<file path="src/rtl/alu_exec_stage.sv">
// Execute/writeback stage in front of an external combinational 8-bit ALU.
// Each instruction takes three cycles: accept (IDLE), ALU settle (EXEC), writeback (WB).
module alu_exec_stage #(
  parameter int NREGS               = 8,
  parameter bit FLAG_CV_ADDSUB_ONLY = 1'b1
) (
  input  logic        clk,
  input  logic        rst,
  input  logic        instr_valid,
  output logic        instr_ready,
  input  logic [15:0] instr,
  output logic [7:0]  alu_ina,
  output logic [7:0]  alu_inb,
  output logic [3:0]  alu_op,
  output logic [4:0]  alu_shamt,
  input  logic [7:0]  alu_out,
  input  logic        alu_cr,
  input  logic        alu_ov,
  input  logic        alu_ng,
  input  logic        alu_zr,
  output logic        done,
  output logic        illegal,
  output logic [3:0]  flags,
  input  logic [2:0]  dbg_addr,
  output logic [7:0]  dbg_data
);

  localparam logic [3:0] OP_AND = 4'b0000;
  localparam logic [3:0] OP_OR  = 4'b0001;
  localparam logic [3:0] OP_ADD = 4'b0010;
  localparam logic [3:0] OP_LS  = 4'b0011;
  localparam logic [3:0] OP_SRS = 4'b0100;
  localparam logic [3:0] OP_URS = 4'b0101;
  localparam logic [3:0] OP_SUB = 4'b0110;
  localparam logic [3:0] OP_SLT = 4'b0111;
  localparam logic [3:0] OP_RRO = 4'b1000;
  localparam logic [3:0] OP_LRO = 4'b1001;
  localparam logic [3:0] OP_NOT = 4'b1111;

  typedef enum logic [1:0] {S_IDLE, S_EXEC, S_WB} state_t;

  state_t      r_state;
  state_t      w_state_next;
  logic [7:0]  r_regs [NREGS];
  logic [7:0]  r_opa;
  logic [7:0]  r_opb;
  logic [3:0]  r_op;
  logic [4:0]  r_shamt;
  logic [2:0]  r_rd;
  logic [3:0]  r_flags;

  logic [3:0]  w_op;
  logic [2:0]  w_rd;
  logic [2:0]  w_rs1;
  logic [2:0]  w_rs2;
  logic [7:0]  w_rs1_val;
  logic [7:0]  w_rs2_val;
  logic        w_is_shift;
  logic        w_accept;
  logic        w_legal;
  logic        w_cv_upd;
  logic        w_wb;

  assign w_op  = instr[15:12];
  assign w_rd  = instr[11:9];
  assign w_rs1 = instr[8:6];
  assign w_rs2 = instr[5:3];

  // r0 and any address beyond the implemented file read as zero
  function automatic logic [7:0] rf_read(input logic [2:0] addr);
    logic [7:0] val;
    val = 8'h00;
    if (addr != 3'd0 && {29'd0, addr} < NREGS) val = r_regs[addr];
    return val;
  endfunction

  assign w_rs1_val  = rf_read(w_rs1);
  assign w_rs2_val  = rf_read(w_rs2);
  assign dbg_data   = rf_read(dbg_addr);
  assign w_is_shift = (w_op == OP_LS) || (w_op == OP_URS) || (w_op == OP_SRS) ||
                      (w_op == OP_RRO) || (w_op == OP_LRO);
  assign w_accept   = instr_valid && instr_ready;

  always_comb begin
    w_legal = 1'b0;
    case (r_op)
      OP_AND, OP_OR, OP_ADD, OP_LS, OP_SRS, OP_URS,
      OP_SUB, OP_SLT, OP_RRO, OP_LRO, OP_NOT: w_legal = 1'b1;
      default:                                 w_legal = 1'b0;
    endcase
  end

  assign w_cv_upd = !FLAG_CV_ADDSUB_ONLY || (r_op == OP_ADD) || (r_op == OP_SUB);
  assign w_wb     = (r_state == S_WB) && !rst;

  // FSM: state register
  always_ff @(posedge clk) begin
    if (rst) r_state <= S_IDLE;
    else     r_state <= w_state_next;
  end

  // FSM: next state
  always_comb begin
    w_state_next = r_state;
    case (r_state)
      S_IDLE:  if (w_accept) w_state_next = S_EXEC;
      S_EXEC:  w_state_next = S_WB;
      S_WB:    w_state_next = S_IDLE;
      default: w_state_next = S_IDLE;
    endcase
  end

  // FSM: outputs; a reset in WB suppresses the pulse
  always_comb begin
    instr_ready = (r_state == S_IDLE);
    done        = w_wb;
    illegal     = w_wb && !w_legal;
  end

  always_ff @(posedge clk) begin
    if (rst) begin
      for (int i = 0; i < NREGS; i++) r_regs[i] <= 8'h00;
      r_opa   <= 8'h00;
      r_opb   <= 8'h00;
      r_op    <= OP_AND;
      r_shamt <= 5'd0;
      r_rd    <= 3'd0;
      r_flags <= 4'b0000;
    end else begin
      if (w_accept) begin
        r_opa   <= w_rs1_val;
        r_opb   <= w_rs2_val;
        r_op    <= w_op;
        r_shamt <= w_is_shift ? instr[4:0] : 5'd0;
        r_rd    <= w_rd;
      end
      if (r_state == S_WB && w_legal) begin
        if (r_rd != 3'd0 && {29'd0, r_rd} < NREGS) r_regs[r_rd] <= alu_out;
        r_flags[1] <= alu_ng;
        r_flags[0] <= alu_zr;
        if (w_cv_upd) begin
          r_flags[3] <= alu_cr;
          r_flags[2] <= alu_ov;
        end
      end
    end
  end

  assign alu_ina   = r_opa;
  assign alu_inb   = r_opb;
  assign alu_op    = r_op;
  assign alu_shamt = r_shamt;
  assign flags     = r_flags;

endmodule

</file>
<file path="config.mk">
export PLATFORM = ihp-sg13g2
export DESIGN_NAME = alu_exec_stage
export DESIGN_NICKNAME = d
export VERILOG_FILES = /design/src/rtl/alu_exec_stage.sv
export SDC_FILE = /design/constraint.sdc
export NUM_CORES = 1
export LEC_CHECK = 0
export BUFFER_PORTS_ARGS = -buffer_cell sg13g2_buf_4
export CAP_MARGIN = 20
export CELL_PAD_IN_SITES_DETAIL_PLACEMENT = 0
export CELL_PAD_IN_SITES_GLOBAL_PLACEMENT = 1
export CORE_MARGIN = 22
export CORE_UTILIZATION = 30
export CTS_BUF_LIST = sg13g2_buf_16
export DETAILED_ROUTE_END_ITERATION = 8
export GPL_TIMING_DRIVEN = 0
export PLACE_DENSITY_LB_ADDON = 0.1
export SLEW_MARGIN = 40
export SYNTH_ARGS = -nofsm -noshare
export SYNTH_HDL_FRONTEND = slang
export SYNTH_SLANG_ARGS = --single-unit
</file>
<file path="constraint.sdc">
create_clock -name clk -period 1.4 [get_ports clk]
set_clock_uncertainty 0.15 [all_clocks]
set_input_delay 0.14 -clock clk [delete_from_list [all_inputs] [get_ports clk]]
set_output_delay 0.14 -clock clk [all_outputs]
set_load 0.1 [all_outputs]
</file>
==> metrics.md <==
| Metric | Value |
|---|---|
| Inserted Diodes | 0 |
| Max-fanout violation count | 1 |
| Initial core utilization | 30.3% |
| Share of layout cells above drive strength 1 | between 15 and 20% |
| Simple-Gate Fraction of Synth Area | 14.6% |
| Final setup viols | 0 |
| CTS root buf | buf_16 |
| Die footprint | approximately 0.05 sq mm |
| Mapped Avg Cell Area | ~18 sq um |
| CP Capture Type | primary output |
| WP data arrival | between 1 and 1.5 ns |
| Fin cells | 730 |
| Metal4 usage in global routing | less than 1% |
| Initial antenna violation count | 0 |
| Final worst setup slack | around 0.078 ns |
| CTS buffer count | 17 |
| Commonest non-fill, non-tap cell in the layout | mux2_1 |
| WP data required | between 1 and 1.5 ns |
| Worst slack, placed | -0.415 ns |
| Drt total wl | approximately 27,000 microns |
| Design Area, Final | approximately 0.013 sq mm |
| Worst reg2reg path startpoint | r_state[1]$_SDFFE_PP0P_ |
| Hold path depth | 4 |
| R2R Path End | alu_shamt[1]$_SDFFE_PP0P_ |
| Metal4 routed WL | 896 microns |
| I/O pin cnt | 74 |
| Drt wl/cell | between 30 and 40 microns |
| Compound-Gate Fraction of Synth Area | between 10 and 15% |
| Post-synthesis mux area share | approximately a quarter |
| DRT iter0 DRCs | ~180 |
| TritonCTS clock tree | built |
| Syn-to-layout area delta | 30.0% |
| Htree depth | 4 |
| Worst Max-Slew Pin Slew | 0.455 ns |
| Max Freq | roughly 760 MHz |
| VDD IR-drop max | between 0.006 and 0.007 V |
| PwrDens | 553 mW/mm^2 |
| Tcrit/Tclk final | between 90% and 100% |
| GPL Wtd Cong | around 0.53 |
| Die Width | approximately 220 microns |
| Global route overflow | 0 |
| Nets | between 700 and 800 |
| Via Count | 4,466 |
| TNS Setup | 0 ns |
| CTS Sinks | 91 |
| Final HPWL DP | 20,900 microns |
| Wire length on Metal2 | between 10,000 and 15,000 microns |
| Residual DRC count | 0 |
| Final Power | about 6.9 mW |
| Post-synthesis xor/xnor area fraction | 0% |
| Yosys warning count | 1 |
| Synth cell types | 25 |
| Crit-path max FO | 8 |
| Relative slew slack | 81.9% |
| GR peak layer | Metal2 |
| PortBufs | 55 |
| R2R setup slack | 0.09 ns |
| Worst Hold End | w_legal$_SDFF_PN1_ |
| Multi-input logic area | between 0.004 and 0.005 sq mm |
| Largest net degree at the start of global routing | 17 |
| Post-synthesis cell count | ~520 |
| Global Route Usage Sum | 7.38% |
| Largest family of logic cells by synthesized area | multiplexers |
| 1st-pass router iterations | 4 |
| Clk slew on worst S/H paths | ~0.020 ns |
| Most frequent cells in the layout | 103 x mux2_1, 91 x dfrbpq_1, 91 x tiehi |
| Leak pwr | 1280 nW |
| R2R depth | 7 |
| First-pass GRT wire length | slightly below 40,000 microns |
| Tmin final | approximately 1.3 ns |
| Routed length on Metal3 | about 13,000 microns |
| Vias/cell | between 6 and 7 |
| Tapcell Cnt | 0 |
| Hold Crit Class | in2reg |
| Placed Area | between 0.01 and 0.015 sq mm |
| Core ar. | approximately 0.032 sq mm |
| Setup Crit Path Kind | in2out |
| Setup crit start kind | primary input |
| Reg area | between 0.004 and 0.005 sq mm |
| Synthesized flop and latch total | roughly 90 |
| Metal3 Use GR | between 10% and 20% |
| # rows | 47 |
| Status | finished with violations |
| Register area share after synthesis | a little under half |
| Vias in the first global route | just under 5,000 |
| Fin. Hold Viols | 0 |
| Hold path start | instr_valid |
| Clock tree buffer depth | 2 |
| Final slew viol count | 0 |
| Routed Antenna Nets | 0 |
| Placed cells | between 600 and 700 |
| Die height | 223 microns |
| Clock Latency Late Sink | roughly 0.22 ns |
| Failing checks | max-fanout violations |
| Layout fillers | ~2,000 |
| Max cap viols | 0 |
| Metal2 usage | 17.2% |
| Synthesized area | 0.00965 sq mm |
==> cell usage after synthesis <==
library cell | n | area (sq um)
nand4_1 | 2 | 21.8
buf_2 | 12 | 109
nor2_1 | 4 | 29.0
nand3b_1 | 1 | 12.7
o21ai_1 | 33 | 299
nor2b_2 | 1 | 12.7
nand2_1 | 34 | 247
a21oi_1 | 42 | 381
nor4_1 | 2 | 21.8
mux4_1 | 12 | 457
tiehi | 1 | 7.26
buf_1 | 35 | 254
a221oi_1 | 13 | 189
nor3_1 | 2 | 18.1
a22oi_1 | 10 | 108
inv_1 | 6 | 32.7
nand3_1 | 18 | 163
mux2_1 | 103 | 1870
or2_1 | 1 | 9.07
and2_1 | 18 | 163
nand2b_1 | 5 | 45.4
nor2b_1 | 68 | 617
nor3_2 | 3 | 49.0
dfrbpq_1 | 91 | 4460
buf_4 | 5 | 72.6
==> sequential cells by signal, summed over array words and instances, names as in the netlist <==
register	cells
alu_inb	8
alu_shamt	5
r_state	2
alu_op	4
alu_ina	8
r_regs	56
flags	4
w_legal	1
r_rd	3
==> routing by layer <==
metal / vias up / part of all wire (%)
Metal1: 2251 / -
Metal2: 2123 / 48
Metal3: 89 / 49
Metal4: 3 / 3.3
Metal5: - / 0.11
==> worst max path at each step <==
stage                             from                         end  slack [ns]  cells after the start
6_report                   dbg_addr[0]                 dbg_data[1]        0.08                      6
5_1_grt        r_state[1]$_SDFFE_PP0P_  r_regs[3][2]$_SDFFCE_PN0P_      -0.005                      6
4_1_cts                            rst                        done       -0.01                      8
3_5_place_dp                  instr[5]     alu_inb[1]$_SDFFE_PP0P_       -0.41                      7
3_3_place_gp                  instr[5]     alu_inb[1]$_SDFFE_PP0P_       -0.10                      5
2_1_floorplan              dbg_addr[2]                 dbg_data[4]       -0.12                      5
==> cell families (layout without fill, tap and decap cells) <==
kind of cell,Yosys count,count (layout)
simple gates,159,159
mux,115,115
compound gates,98,98
flops,91,91
buf+inv,58,176
other cells,1,91
==> report_power, final <==
group          switching, mW  total (mW)  internal, mW
clock network          0.857        2.62          1.76
registers             0.0298        3.62          3.59
logic                  0.448       0.696         0.248
total                   1.33        6.94          5.60
==> area by class of cell <==
class                      instances  share of cell area (%)
tie                               91                    5.27
buffer                            52                    4.30
clock buffer                      17                    6.15
inverter                           6                   0.260
sequential                        91                    35.5
multi-input combinational        372                    37.9
clock inverter                     5                   0.217
timing repair buffer              96                    10.4
==> critical path, cell delays in order <==
cell and delay [ns]:
buf_4 0.11, buf_2 0.11, buf_2 0.16, a22oi_1 0.10, o21ai_1 0.17, buf_4 0.22
==> stage by stage <==
stage / util [%] / hold WS, ns
after floorplan: - / 0.0958
after global placement: 35.2 / 0.128
after detailed placement: 35.7 / 0.134
after CTS: 39.1 / 0.000166
after global routing: 39.4 / 0.0274
final: 39.4 / 0.0233
==> repair_timing <==
| item | in CTS | in global routing |
|---|---|---|
| pin swaps | 1 | 2 |
| hold endpoints to repair | 13 | 0 |
| resized for setup | 16 | 15 |
| gates cloned | 0 | 0 |
| setup buffers | 1 | 3 |
| hold buffers | 13 | 0 |
| setup endpoints to repair | 79 | 56 |
Note: power is estimated with default switching activity, not from simulation.
